--- src/rtl/game_pkg.sv ---
// Shared definitions for the number-guessing game controller: widths,
// LFSR constants, the state enumeration and two small arithmetic helpers.
package game_pkg;

    localparam int TIME_W = 5;   // width of timer seconds
    localparam int NUM_W  = 8;   // width of target, guess and score

    localparam logic [NUM_W-1:0] LFSR_SEED = 8'hA5;
    // Feedback taps for x^8+x^6+x^5+x^4+1 (bits 7,5,4,3 of a left-shifting register)
    localparam logic [NUM_W-1:0] LFSR_TAPS = 8'hB8;

    typedef enum logic [2:0] {
        ST_IDLE = 3'd0,
        ST_LOAD = 3'd1,
        ST_ARM  = 3'd2,
        ST_PLAY = 3'd3,
        ST_HIT  = 3'd4,
        ST_MISS = 3'd5,
        ST_OVER = 3'd6
    } state_e;

    // Round length shrinks by one second per won round down to a floor;
    // the floor is at least 1, so a zero (never-expiring) load cannot occur.
    function automatic logic [TIME_W-1:0] load_time(input logic [NUM_W-1:0] won,
                                                    input int round_time,
                                                    input int min_time);
        int t;
        t = round_time - int'(won);
        if (t < min_time) t = min_time;
        return TIME_W'(t);
    endfunction

    // Increment that sticks at all-ones instead of wrapping.
    function automatic logic [NUM_W-1:0] sat_inc(input logic [NUM_W-1:0] v);
        return (v == '1) ? v : v + NUM_W'(1);
    endfunction

endpackage

--- src/rtl/game_lfsr.sv ---
// Free-running 8-bit Fibonacci LFSR that supplies round targets.
// Starts from a non-zero seed and, being maximal length, never reaches zero.
module game_lfsr
    import game_pkg::*;
(
    input  logic             clk,
    input  logic             rst_n,
    output logic [NUM_W-1:0] value
);

    // Shift toward the MSB every clock, feeding back the XOR of the tapped bits.
    // NOTE: sequential state uses non-blocking assignments so every register
    // in the design samples the values from before the clock edge.
    always_ff @(posedge clk or negedge rst_n) begin
        if (!rst_n) value <= LFSR_SEED;
        else        value <= {value[NUM_W-2:0], ^(value & LFSR_TAPS)};
    end

endmodule

--- src/rtl/game_ctrl.sv ---
// Round sequencer for a guess-the-number game: loads the countdown timer,
// picks a target from the LFSR, judges submits against timeouts and keeps
// score and lives until the game ends.
module game_ctrl
    import game_pkg::*;
#(
    parameter int ROUND_TIME = 20,
    parameter int MIN_TIME   = 5,
    parameter int LIVES      = 3,
    parameter int MAX_ROUNDS = 16
)(
    input  logic              clk,
    input  logic              rst_n,
    input  logic              start,
    input  logic              submit,
    input  logic [NUM_W-1:0]  guess,
    input  logic [TIME_W-1:0] timeleft,
    input  logic              end_f,
    output logic              set_f,
    output logic [TIME_W-1:0] set_v,
    output logic [NUM_W-1:0]  target,
    output logic [NUM_W-1:0]  score,
    output logic [1:0]        lives,
    output logic              round_active,
    output logic              game_over,
    output logic              hit_p,
    output logic              miss_p
);

    localparam logic [2:0] IDLE = ST_IDLE;
    localparam logic [2:0] LOAD = ST_LOAD;
    localparam logic [2:0] ARM  = ST_ARM;
    localparam logic [2:0] PLAY = ST_PLAY;
    localparam logic [2:0] HIT  = ST_HIT;
    localparam logic [2:0] MISS = ST_MISS;
    localparam logic [2:0] OVER = ST_OVER;

    localparam logic [1:0]       LIVES_INIT = 2'(LIVES);
    localparam logic [NUM_W-1:0] WIN_LIMIT  = NUM_W'(MAX_ROUNDS);

    logic [2:0]       state, state_nx;
    logic [NUM_W-1:0] won, won_nx, score_nx;
    logic [1:0]       lives_nx, lives_dec;
    logic [NUM_W-1:0] won_inc;
    logic [NUM_W-1:0] lfsr_value;
    logic             start_r, start_rr, submit_r, submit_rr;
    logic             start_ev, submit_ev;

    // timeleft only drives the external display; no decision here looks at it.
    logic unused_timeleft;
    assign unused_timeleft = ^timeleft;

    game_lfsr u_lfsr (
        .clk   (clk),
        .rst_n (rst_n),
        .value (lfsr_value)
    );

    // Two register stages per button: the edge is seen only from registered
    // history, so a button already high at reset release needs two clocks.
    always_ff @(posedge clk or negedge rst_n) begin
        if (!rst_n) begin
            start_r   <= 1'b0;
            start_rr  <= 1'b0;
            submit_r  <= 1'b0;
            submit_rr <= 1'b0;
        end else begin
            start_r   <= start;
            start_rr  <= start_r;
            submit_r  <= submit;
            submit_rr <= submit_r;
        end
    end

    assign start_ev  = start_r  & ~start_rr;
    assign submit_ev = submit_r & ~submit_rr;
    assign won_inc   = sat_inc(won);
    assign lives_dec = lives - 2'd1;

    // Next state plus the next score/won/lives implied by the transition.
    // NOTE: every signal gets a default first, so no path through the case
    // leaves one unassigned and no latch is inferred.
    always_comb begin
        state_nx = state;
        won_nx   = won;
        score_nx = score;
        lives_nx = lives;
        unique case (state)
            IDLE, OVER: begin
                if (start_ev) begin
                    state_nx = LOAD;
                    won_nx   = '0;
                    score_nx = '0;
                    lives_nx = LIVES_INIT;
                end
            end
            LOAD: state_nx = ARM;
            // The timer still shows the previous expiry here, so end_f is ignored.
            ARM:  state_nx = PLAY;
            PLAY: begin
                // A timeout beats a simultaneous correct submit.
                if (end_f)                                state_nx = MISS;
                else if (submit_ev && (guess == target))  state_nx = HIT;
            end
            HIT: begin
                won_nx   = won_inc;
                score_nx = sat_inc(score);
                state_nx = (won_inc == WIN_LIMIT) ? OVER : LOAD;
            end
            MISS: begin
                lives_nx = lives_dec;
                state_nx = (lives_dec == 2'd0) ? OVER : LOAD;
            end
            default: state_nx = IDLE;
        endcase
    end

    // State and game registers; set_v and target are captured on entry to
    // LOAD so they are already valid while set_f is high.
    always_ff @(posedge clk or negedge rst_n) begin
        if (!rst_n) begin
            state  <= IDLE;
            won    <= '0;
            score  <= '0;
            lives  <= LIVES_INIT;
            set_v  <= '0;
            target <= '0;
        end else begin
            state <= state_nx;
            won   <= won_nx;
            score <= score_nx;
            lives <= lives_nx;
            if (state_nx == LOAD) begin
                set_v  <= load_time(won_nx, ROUND_TIME, MIN_TIME);
                target <= lfsr_value;
            end
        end
    end

    assign set_f        = (state == LOAD);
    assign round_active = (state == PLAY);
    assign game_over    = (state == OVER);
    assign hit_p        = (state == HIT);
    assign miss_p       = (state == MISS);

endmodule

--- config.mk ---
export PLATFORM = asap7
export DESIGN_NAME = game_ctrl
export DESIGN_NICKNAME = d
export VERILOG_FILES = /design/src/rtl/game_pkg.sv /design/src/rtl/game_lfsr.sv /design/src/rtl/game_ctrl.sv
export SDC_FILE = /design/constraint.sdc
export NUM_CORES = 1
export LEC_CHECK = 0
export BUFFER_PORTS_ARGS = -buffer_cell BUFx2_ASAP7_75t_R
export CORE_AREA = 0.5 0.5 10.4 10.6
export CORNER = BC
export DETAILED_ROUTE_END_ITERATION = 10
export DIE_AREA = 0 0 10.9 11.1
export PLACE_DENSITY = 0.67
export RECOVER_POWER = 50
export SLEW_MARGIN = 20
export SYNTH_ARGS = -nofsm -noshare
export SYNTH_HDL_FRONTEND = slang
export SYNTH_SLANG_ARGS = --single-unit
--- constraint.sdc ---
# times in ps, capacitances in fF
create_clock -name clk -period 510 [get_ports clk]
set_input_delay 127.5 -clock clk [delete_from_list [all_inputs] [get_ports clk]]
set_output_delay 127.5 -clock clk [all_outputs]
set_load 5 [all_outputs]
### Word-level counts from Yosys, hierarchy flattened

Cells that the tools add are included.

* bits of input ports: 18
* register bits: 46
* word-level logic and storage cells: 57

* reductions and logical operators: 9
* mux-type cells: 15
* bitwise operators: 4
* add/sub/neg operators: 4
* $lt $le $gt $ge: 1
* eq/ne operators: 13

Operator list (count)
* 8-bit two-way mux: 4
* 8-bit one-hot mux with 2 select lines: 2
* 3-bit one-hot mux with 6 select lines: 1
* 8-bit by 1-bit adder with 8-bit output (second input constant): 2
* 8-bit equality test (second input constant): 2
* 3-bit two-way mux: 5
* 3-bit equality test (second input constant): 3
* 9-bit by 4-bit less-than comparator with 1-bit output (second input constant): 1
* 5-bit by 8-bit subtractor with 9-bit output (first input constant): 1
* 8-bit by 5-bit equality test with 1-bit output (second input constant): 1
* 8-bit equality test: 1
* 8-bit XOR reduction: 1
* 3-bit by 1-bit equality test with 1-bit output (second input constant): 2
* 3-bit by 2-bit equality test with 1-bit output (second input constant): 2
* 5-bit two-way mux: 1
* 2-bit inequality test (second input constant): 2
* 2-bit one-hot mux with 2 select lines: 1
* 2-bit nonzero test: 2
* 3-bit logical NOT: 1
* 3-bit AND reduction: 1
* 1-bit bitwise AND: 2
* 2-bit logical NOT: 1
* 2-bit two-way mux: 1
* 1-bit inverter: 2
* other kinds (4): 4

### Logic depth before layout (Yosys ltp)

Gate-level depths: netlist (run 1).

* depth after elaboration: 7
* gate-level depth with buffers: 9
* gate-level depth less buffers: 8

### Modules after synthesis

From an unflattened synthesis (run 1), not the netlist that was laid out.

* cells, all modules: 253
* area, all modules: 37.208 um^2

Modules (own cells, without submodules)
* game_ctrl: seq. area each 14.405 um^2, cells each 233, instances 1, area each 33.257 um^2
* game_lfsr: seq. area each 3.033 um^2, cells each 20, instances 1, area each 3.951 um^2

### Worst setup path after synthesis (run 1)

No wires, ideal clock.

* path type: input to register
* from: input guess[0]
* to: register state[0]
* required time: 503.6 ps
* library setup time: 6.4 ps
* path slack: 241.3 ps
* stages: 7
* data arrival time: 262.4 ps
* path through: XNOR2x2 -> AOI21x1 -> AND5x1 -> AND4x1 -> INVx1 -> OA21x2 -> OR5x1

* longest elaborated chain between the ends: 5

Ends and longest elaborated chain
* start: declaration: line game_ctrl.sv:16 `input logic [NUM_W-1:0] guess,`
* 8-bit equality test: line game_ctrl.sv:103 `else if (submit_ev && (guess == target)) state_nx = HIT;`
* 1-bit logical AND: line game_ctrl.sv:103
* 3-bit two-way mux: line game_ctrl.sv:103
* 3-bit two-way mux: line game_ctrl.sv:102 `if (end_f) state_nx = MISS;`
* 3-bit one-hot mux with 6 select lines: line game_ctrl.sv:88 `unique case (state)`
* named net state_nx[0]: line game_ctrl.sv:41 `logic [2:0] state, state_nx;`
* end signal: assignment: line game_ctrl.sv:129 `state <= state_nx;`
* end: declaration: line game_ctrl.sv:41

The timed path passes the listed nets, and every way through them passes these cells.
A chain may end at the register's enable or synchronous reset.

### Worst setup path after layout (run 1)

* from: register state[0]
* to: output hit_p

* longest elaborated chain between the ends: 1

Ends and longest elaborated chain
* 3-bit equality test: line game_ctrl.sv:143 `assign hit_p = (state == HIT);`
* end: declaration: line game_ctrl.sv:26 `output logic hit_p,`

Every way passes these cells.

==> results of run 1 <==
-- critical path, delay by kind of cell, from the launching register on --
kind / cells / cell delay [ps]
buf+inv: 3 / 82
simple gates: 1 / 54
flops: 1 / 70
-- power by group --
part	switching, W	total, W	internal, W
sequential	0.0000404	0.000192	0.000152
combinational	0.000156	0.000291	0.000136
clock	0.0000526	0.0000726	0.0000200
total	0.000249	0.000556	0.000308
-- cell usage in the layout (no fill, tap or decap), types with 3 or more instances in the layout --
master       instances
AND2x2              11
AND4x1               4
NAND2x1             17
DFFASRHQNx1         46
OR2x2                5
INVx1               49
OAI21x1              6
XOR2x2               9
OA21x2              13
NOR2x1              11
TIEHIx1             46
AOI21x1              6
OR3x1                9
OA211x2              3
XNOR2x2              6
AO21x1              13
BUFx2               45
OR5x1                6
OR4x1                6
AO32x1               3
AND3x1              12
-- layout make-up --
cell class,instances,area [µm²],area share (%)
flip-flops and latches,46,17.4,40.4
repair buffers,40,2.92,6.75
tie cells,46,2.01,4.66
multi-input cells,148,15.5,35.9
inverters,51,2.26,5.23
well taps,74,2.16,4.99
clock buffers,5,0.365,0.844
clock inverters,3,0.554,1.28
-- how the worst min path moves through the flow --
stage	startpoint	to	slack [ps]	cells past startpoint
6_report	submit_r	submit_rr	33	1
5_1_grt	submit_r	submit_rr	34	1
2_1_floorplan	submit_r	submit_rr	32	1
4_1_cts	submit_r	submit_rr	34	1
3_5_place_dp	submit_r	submit_rr	34	1
3_3_place_gp	submit_r	submit_rr	33	1
-- per-layer routing --
layer,vias up,GRT usage (%),wire length [µm]
M1,956,-,-
M6,0,0,0
M5,0,1.73,15
M7,-,0,0
M3,110,12.8,309
M2,1391,15.3,258
M4,29,1.91,40
-- logic make-up after synthesis --
group	after synthesis	share of synthesized area, %
simple gates	84	21.5
buf+inv	62	8.94
compound gates	49	14.6
flops	46	48.1
xor+xnor	15	6.64
other cells	1	0.121
-- state kept, by name, summed over array words and instances, names as in the netlist --
register	flops
lives	2
score	8
set_v	5
start_r	1
start_rr	1
state	3
submit_r	1
submit_rr	1
target	8
u_lfsr.value	8
won	8
-- per-stage QoR --
stage | setup slack (ps) | utilization [%]
floorplan | 241 | -
global placement | 186 | 43.1
detailed placement | 185 | 43.1
CTS | 133 | 44.0
global route | 123 | 44.0
finish | 131 | 44.0
==> impl_metrics.env, run 1 <==
export IMPL_path_max_fanout=13
export IMPL_die_h_um=11.1
export IMPL_start_kind="register"
export IMPL_io_pins=46
export IMPL_critical_path_arrival_ps=252
export IMPL_timing_rr_end="set_v[1]"
export IMPL_synth_ff_type="DFFASRHQNx1"
export IMPL_crit_chain="INVx1 -> OR3x1 -> INVx2 -> BUFx2"
export IMPL_max_clock_path_buffers=2
export IMPL_fin_crit_sh_pct=74.4
export IMPL_drv_slew=0
export IMPL_dp_cells=405
export IMPL_slew_headroom_pct=50.3
export IMPL_clockRootBuffer="BUFx2"
export IMPL_syn_area_um2=36.2
export IMPL_via_per_inst=6.02
export IMPL_final_cell_area_um2=43.2
export IMPL_ff2ff_path_depth=8
export IMPL_layout_cells_non_filler=413
export IMPL_cts_tree="done"
export IMPL_cp_endpoint="hit_p"
export IMPL_max_slew_worst_pin_slew_ps=159
export IMPL_r2r_start="state[0]"
export IMPL_finalSetupTns_ps=0
export IMPL_grt_usage_pct=6.50
export IMPL_reg2reg_slack_ps=206
export IMPL_cts_made_buffers=5
export IMPL_total_power_w=0.000556
export IMPL_grt_remaining_overflow=0
export IMPL_max_freq_mhz=2640
export IMPL_cts_sinks=46
export IMPL_max_stage_delay_ps=70
export IMPL_cap_viol_max_count=0
export IMPL_fillCellCount=522
export IMPL_core_area_um2=98.2
export IMPL_yosysWarningCount=1
export IMPL_synth_area_top_cells="DFFASRHQNx1 (48%), INVx1 (5.9%), NAND2x1 (4.1%), XOR2x2 (4.0%), OA21x2 (3.7%)"
export IMPL_outcome="complete, no violations"
export IMPL_hold_buffers=0
export IMPL_rsz0062_at_grt="false"
export IMPL_dieWidth_um=10.9
export IMPL_synth_yosys_seq_area_share_pct=48.1
export IMPL_holdWs_ps=33.3
export IMPL_p_per_area_nw_per_um2=12900
export IMPL_synth_common_cells="INVx1 (49), DFFASRHQNx1 (46), NAND2x1 (17)"
export IMPL_crit_required_ps=383
export IMPL_drt_initial_drc_count=47
export IMPL_grt_pass1_wl_um=1040
export IMPL_synth_distinct_cells=32
export IMPL_fin_skew_ps=5.77
export IMPL_syn_avg_cell_area_um2=0.141
export IMPL_dr_pass1_iters=4
export IMPL_wl_um=624
export IMPL_clock_latency_ps=45
export IMPL_area_growth_pct=19.3
export IMPL_place_area_um2=42.3
export IMPL_hp_class="reg2reg"
export IMPL_grt_max_degree=47
export IMPL_via_count=2486
export IMPL_synth_top_area_cell="DFFASRHQNx1"
export IMPL_crit_path_start="state[0]"
export IMPL_dp_hpwl_um=462
export IMPL_nets=356
export IMPL_grt_pass1_vias=2397
export IMPL_cts_reportedPaths_clkPinSlew_ps=35
export IMPL_die_area_um2=121
export IMPL_period_minus_slack_ps=379
export IMPL_setup_viol=0
export IMPL_ir_drop_mv=3.50
export IMPL_n_antenna_cell=0
export IMPL_synth_async_sr_flop_share_pct=100
export IMPL_cts_htree_levels=2
export IMPL_cts_setup_buffers=0
export IMPL_criticalPathCategory="reg2out"
export IMPL_gp_congestion=0.581
export IMPL_synth_top_area_share_pct=48.1
export IMPL_row_count=37
export IMPL_crit_path_end_kind="output port"
export IMPL_hold_violations=0
export IMPL_leakagePower_nw=20.3
export IMPL_ys_seq_elements=46
export IMPL_synth_cells=257
export IMPL_start_util_pct=36.9
export IMPL_drc=0
export IMPL_cp_slowest_cell="DFFASRHQNx1"
export IMPL_yosysMostFrequentCell="INVx1"
export IMPL_wl_per_cell_um=1.51
export IMPL_portBuffers=40
export IMPL_layout_drive_gt1_share_pct=29.2
export IMPL_detail_route_antenna_nets=0
export IMPL_cts_resized=0
(Power assumes the default switching activity.)
==> inputs of run 2 (changes only) <==
--- a/config.mk
+++ b/config.mk
@@ -5,12 +5,13 @@
 export SDC_FILE = /design/constraint.sdc
 export NUM_CORES = 1
 export LEC_CHECK = 0
+export ABC_AREA = 1
 export BUFFER_PORTS_ARGS = -buffer_cell BUFx2_ASAP7_75t_R
-export CORE_AREA = 0.5 0.5 10.4 10.6
+export CORE_AREA = 0.5 0.5 11.5 11.7
 export CORNER = BC
 export DETAILED_ROUTE_END_ITERATION = 10
-export DIE_AREA = 0 0 10.9 11.1
-export PLACE_DENSITY = 0.67
+export DIE_AREA = 0 0 12 12.2
+export PLACE_DENSITY = 0.69
 export RECOVER_POWER = 50
 export SLEW_MARGIN = 20
 export SYNTH_ARGS = -nofsm -noshare
==> constraint.sdc (replaced) <==
# times in ps, capacitances in fF
create_clock -name clk -period 325 [get_ports clk]
set_input_delay 81.25 -clock clk [delete_from_list [all_inputs] [get_ports clk]]
set_output_delay 81.25 -clock clk [all_outputs]
set_load 5 [all_outputs]
==> run 2 against run 1 <==
Compared with the run above:
- core utilization fell by 0.92 points
- setup slack got worse by 120 ps
- die area rose by 21%
- via count rose by 16%
- non-clock buffer count rose by 2
- routed wire length rose by 14%
- count of clock-buffer cells in the layout rose by 1
- final cell count rose by 20%
- hold slack improved by 0.40 ps
- critical path depth fell by 1
- total power rose by 61%
==> impl_metrics.env, run 2 <==
export IMPL_outcome="complete, no violations"
export IMPL_cts_resized=0
export IMPL_dp_hpwl_um=563
export IMPL_dieWidth_um=12
export IMPL_place_area_um2=51.1
export IMPL_grt_remaining_overflow=0
export IMPL_synth_common_cells="INVx1 (57), DFFASRHQNx1 (46), NOR2x1 (40)"
export IMPL_die_area_um2=146
export IMPL_slew_headroom_pct=58.0
export IMPL_wl_m4_um=40
export IMPL_dr_pass1_iters=4
export IMPL_synthXorXnorAreaFrac_pct=4.98
export IMPL_yosysMostFrequentCell="INVx1"
export IMPL_place_ws_ps=61.8
export IMPL_final_cell_mix="INVx1 (58), DFFASRHQNx1 (46), TIEHIx1 (46), BUFx2 (41), NOR2x1 (40)"
export IMPL_core_area_um2=121
export IMPL_fin_crit_sh_pct=96.4
export IMPL_critical_path_arrival_ps=232
export IMPL_die_h_um=12.2
export IMPL_fin_skew_ps=3.64
export IMPL_cts_htree_levels=2
export IMPL_yosysWarningCount=1
export IMPL_final_common_cell="INVx1"
export IMPL_total_power_w=0.000896
export IMPL_wl_per_cell_um=1.43
export IMPL_crit_path_end_kind="output port"
export IMPL_drv_slew=0
export IMPL_start_kind="register"
export IMPL_via_count=2875
export IMPL_crit_chain="NAND2x1 -> NOR2x1 -> BUFx2"
export IMPL_max_slew_worst_pin_slew_ps=134
export IMPL_synth_cells=330
export IMPL_cts_made_buffers=5
export IMPL_cap_viol_max_count=0
export IMPL_p_per_area_nw_per_um2=17200
export IMPL_setup_viol=0
export IMPL_worst_path_buf_inv=1
export IMPL_hold_buffers=0
export IMPL_grt_pass1_vias=2814
export IMPL_drt_initial_drc_count=46
export IMPL_synth_ff_type="DFFASRHQNx1"
export IMPL_crit_family="flip-flops"
export IMPL_leakagePower_nw=25.8
export IMPL_synth_area_top_cells="DFFASRHQNx1 (39%), OAI21x1 (9.8%), NOR2x1 (7.8%), NAND2x1 (6.0%), INVx1 (5.5%)"
export IMPL_detail_route_antenna_nets=0
export IMPL_synth_compound_area_share_pct=19.3
export IMPL_synth_top_area_cell="DFFASRHQNx1"
export IMPL_crit_required_ps=244
export IMPL_fin_ws_ps=11.6
export IMPL_synth_yosys_seq_area_share_pct=38.7
export IMPL_synth_top_area_share_pct=38.7
export IMPL_cp_slowest_cell="DFFASRHQNx1"
export IMPL_final_cell_area_um2=52.0
export IMPL_period_minus_slack_ps=313
export IMPL_grt_pass1_wl_um=1220
export IMPL_hp_class="reg2reg"
export IMPL_cts_tree="done"
export IMPL_area_growth_pct=15.5
export IMPL_row_count=41
export IMPL_path_max_fanout=13
export IMPL_layout_drive_gt1_share_pct=24.2
export IMPL_portBuffers=40
export IMPL_grt_max_degree=37
export IMPL_via_per_inst=5.80
export IMPL_n_antenna_cell=0
export IMPL_criticalPathCategory="reg2out"
export IMPL_synth_comb_area_leader="simple AND/OR/NAND/NOR gates"
export IMPL_cts_sinks=46
export IMPL_syn_area_um2=45.1
export IMPL_ys_seq_elements=46
export IMPL_nets=431
export IMPL_synth_simple_area_share_pct=27.2
export IMPL_finalSetupTns_ps=0
export IMPL_post_route_util_pct=43.1
export IMPL_hold_violations=0
export IMPL_synth_distinct_cells=32
export IMPL_rsz0062_at_grt="false"
export IMPL_clock_latency_ps=44
export IMPL_cts_setup_buffers=0
export IMPL_wl_um=711
export IMPL_synthAdderAreaFrac_pct=0
export IMPL_fillCellCount=618
export IMPL_io_pins=46
export IMPL_max_stage_delay_ps=77
export IMPL_grt_usage_pct=6.20
export IMPL_syn_avg_cell_area_um2=0.137
export IMPL_drc=0
export IMPL_ir_drop_mv=8.86
export IMPL_start_util_pct=37.3
export IMPL_wl_m3_um=368
export IMPL_max_clock_path_buffers=2
export IMPL_synth_async_sr_flop_share_pct=100
export IMPL_wl_m2_um=279
export IMPL_clockRootBuffer="BUFx4"
export IMPL_gp_congestion=0.555
export IMPL_max_freq_mhz=3190
export IMPL_cts_reportedPaths_clkPinSlew_ps=20
-- run 2: changes by cell type after synthesis, sizes merged, moves of 8 or more --
cell and change:
NOR2 +33, OAI21 +32, NAND2 +20, AOI21 +15
INV +14, NAND3 +10, OR3 -9, OA21 -8
-- run 2: layout make-up --
cell class / count / area, µm² / area share (%)
multi-input cells: 207 / 23.2 / 44.5
tie cells: 46 / 2.01 / 3.87
flip-flops and latches: 46 / 17.4 / 33.5
inverters: 65 / 3.03 / 5.83
clock buffers: 6 / 0.744 / 1.43
repair buffers: 42 / 3.08 / 5.91
clock inverters: 2 / 0.175 / 0.336
well taps: 82 / 2.39 / 4.60
-- run 2: routing by layer --
metal,track usage [%],vias to the layer above,share of wire (%)
M1,-,1139,-
M3,13.1,103,52
M5,1.85,0,3.1
M4,1.45,30,5.6
M2,13.8,1603,39
M6,0,0,0
M7,0,-,0
-- run 2: cells by family (layout without fill, tap and decap cells) --
kind of cell,count (synthesis),count (layout)
buffers and inverters,76,115
XOR/XNOR,14,14
AND/OR/NAND/NOR,118,118
AO/OA/AOI/OAI,75,75
flip-flops,46,46
other,1,46
-- run 2: path summary, 6_finish.rpt --
path	start	endpoint	slack, ps	cells past startpoint
max	state[1]	hit_p	12	3
min	submit_r	submit_rr	34	1
max reg2reg	state[1]	set_v[0]	62	8
min reg2reg	submit_r	submit_rr	34	1
max in group asynchronous	rst_n	won[7]	197	2
min in group asynchronous	rst_n	score[0]	54	1
-- run 2: where the power goes --
part | total [W] | internal, W | switching [W]
clock | 0.000136 | 0.0000620 | 0.0000739
combinational | 0.000523 | 0.000169 | 0.000354
sequential | 0.000237 | 0.000188 | 0.0000493
total | 0.000896 | 0.000419 | 0.000477
-- run 2: metrics by stage --
stage / hold slack [ps] / std cells
after CTS: 33.6 / 496
after floorplan: 33.0 / 375
after detailed placement: 33.6 / 488
final: 33.7 / 496
after global placement: 33.9 / 488
after global routing: 32.5 / 496
==> inputs of run 3 (changes only) <==
--- a/config.mk
+++ b/config.mk
@@ -9,6 +9,7 @@
 export BUFFER_PORTS_ARGS = -buffer_cell BUFx2_ASAP7_75t_R
 export CORE_AREA = 0.5 0.5 11.5 11.7
 export CORNER = BC
+export CTS_BUF_LIST = BUFx8_ASAP7_75t_R
 export DETAILED_ROUTE_END_ITERATION = 10
 export DIE_AREA = 0 0 12 12.2
 export PLACE_DENSITY = 0.69
==> run 3 against run 2 <==
Compared with the run above:
- clock power increased by 12%
- die area unchanged
- final cell count unchanged
- critical path depth unchanged
- critical endpoint unchanged
- largest power group unchanged
==> impl_metrics.env, run 3 (synthesized netlist as in run 2, its figures left out) <==
export IMPL_core_area_um2=121
export IMPL_cts_sinks=46
export IMPL_clock_latency_ps=38
export IMPL_fin_skew_ps=2.59
export IMPL_whs_path_depth=1
export IMPL_criticalPathCategory="reg2out"
export IMPL_n_antenna_cell=0
export IMPL_crit_required_ps=244
export IMPL_cts_tree="done"
export IMPL_period_minus_slack_ps=305
export IMPL_use_m3_pct=13.2
export IMPL_place_area_um2=51.1
export IMPL_grt_remaining_overflow=0
export IMPL_busiest_layer="M2"
export IMPL_hold_violations=0
export IMPL_io_pins=46
export IMPL_dr_pass1_iters=4
export IMPL_worst_path_buf_inv=1
export IMPL_critical_path_arrival_ps=224
export IMPL_post_route_util_pct=43.2
export IMPL_path_max_fanout=13
export IMPL_nets=431
export IMPL_hold_buffers=0
export IMPL_start_util_pct=37.3
export IMPL_worst_path_stages=3
export IMPL_grt_use_m2_pct=13.9
export IMPL_p_per_area_nw_per_um2=17500
export IMPL_setup_viol=0
export IMPL_finalSetupTns_ps=0
export IMPL_cts_resized=0
export IMPL_via_per_inst=5.82
export IMPL_area_growth_pct=15.9
export IMPL_final_seq_area_um2=17.4
export IMPL_cts_htree_levels=2
export IMPL_detail_route_antenna_nets=0
export IMPL_use_m4_pct=1.53
export IMPL_crit_family="flip-flops"
export IMPL_final_cell_area_um2=52.2
export IMPL_ff2ff_path_depth=6
export IMPL_drt_initial_drc_count=43
export IMPL_rsz0062_at_grt="false"
export IMPL_max_stage_delay_ps=75
export IMPL_ir_drop_mv=8.67
export IMPL_max_slew_worst_pin_slew_ps=131
export IMPL_hp_class="reg2reg"
export IMPL_crit_path_end_kind="output port"
export IMPL_die_area_um2=146
export IMPL_final_cell_mix="INVx1 (58), DFFASRHQNx1 (46), TIEHIx1 (46), BUFx2 (41), NOR2x1 (40)"
export IMPL_wl_um=715
export IMPL_max_freq_mhz=3280
export IMPL_grt_max_degree=37
export IMPL_cts_made_buffers=5
export IMPL_cp_slowest_cell="DFFASRHQNx1"
export IMPL_outcome="complete, no violations"
export IMPL_layout_drive_gt1_share_pct=24.2
export IMPL_fillCellCount=620
export IMPL_slew_headroom_pct=59.0
export IMPL_fin_crit_sh_pct=93.9
export IMPL_drc=0
export IMPL_grt_pass1_wl_um=1230
export IMPL_multi_input_area_um2=23.2
export IMPL_clockRootBuffer="BUFx8"
export IMPL_dp_hpwl_um=563
export IMPL_max_clock_path_buffers=2
export IMPL_cts_reportedPaths_clkPinSlew_ps=14
export IMPL_via_count=2886
export IMPL_grt_usage_pct=6.25
export IMPL_crit_chain="NAND2x1 -> NOR2x1 -> BUFx2"
export IMPL_drv_slew=0
export IMPL_wl_per_cell_um=1.44
export IMPL_leakagePower_nw=26.0
export IMPL_cap_viol_max_count=0
export IMPL_gp_congestion=0.555
export IMPL_start_kind="register"
export IMPL_cts_setup_buffers=0
export IMPL_row_count=41
export IMPL_grt_pass1_vias=2819
export IMPL_dieWidth_um=12
export IMPL_portBuffers=40
export IMPL_die_h_um=12.2
export IMPL_final_common_cell="INVx1"
## run 3: power breakdown
group	internal (W)	switching (W)	total, W
logic	0.000169	0.000354	0.000523
registers	0.000189	0.0000494	0.000239
clock network	0.0000750	0.0000768	0.000152
## run 3: area by class of cell
cell class	instances	area share, %
multi-input cells	207	44.3
flip-flops and latches	46	33.4
repair buffers	42	5.89
inverters	65	5.81
well taps	82	4.58
tie cells	46	3.85
clock buffers	5	1.68
clock inverters	3	0.447
## run 3: worst paths after layout
| path | endpoint | startpoint | slack [ps] |
|---|---|---|---|
| hold reg to reg | submit_rr | submit_r | 34 |
| max in group asynchronous | won[7] | rst_n | 196 |
| setup / recovery | hit_p | state[1] | 20 |
| min in group asynchronous | score[3] | rst_n | 63 |
| hold / removal | submit_rr | submit_r | 34 |
| setup reg to reg | score[6] | state[1] | 63 |
## run 3: metal layers
layer  vias to the layer above  routed length [µm]
M7                           -                   0
M6                           0                   0
M5                           0                  21
M4                          30                  37
M3                         100                 373
M2                        1617                 282
M1                        1139                   -
## run 3: through the flow
step / instances / power (W) / hold WS (ps) / worst slack [ps]
detailed placement: 488 / 0.000768 / 33.6 / 61.8
global route: 496 / 0.000950 / 34.9 / 13.5
global placement: 488 / 0.000763 / 33.9 / 63.7
CTS: 496 / 0.000920 / 33.9 / 20.1
floorplan: 375 / 0.000755 / 33.0 / 94.3
finish: 496 / 0.000913 / 33.8 / 19.8
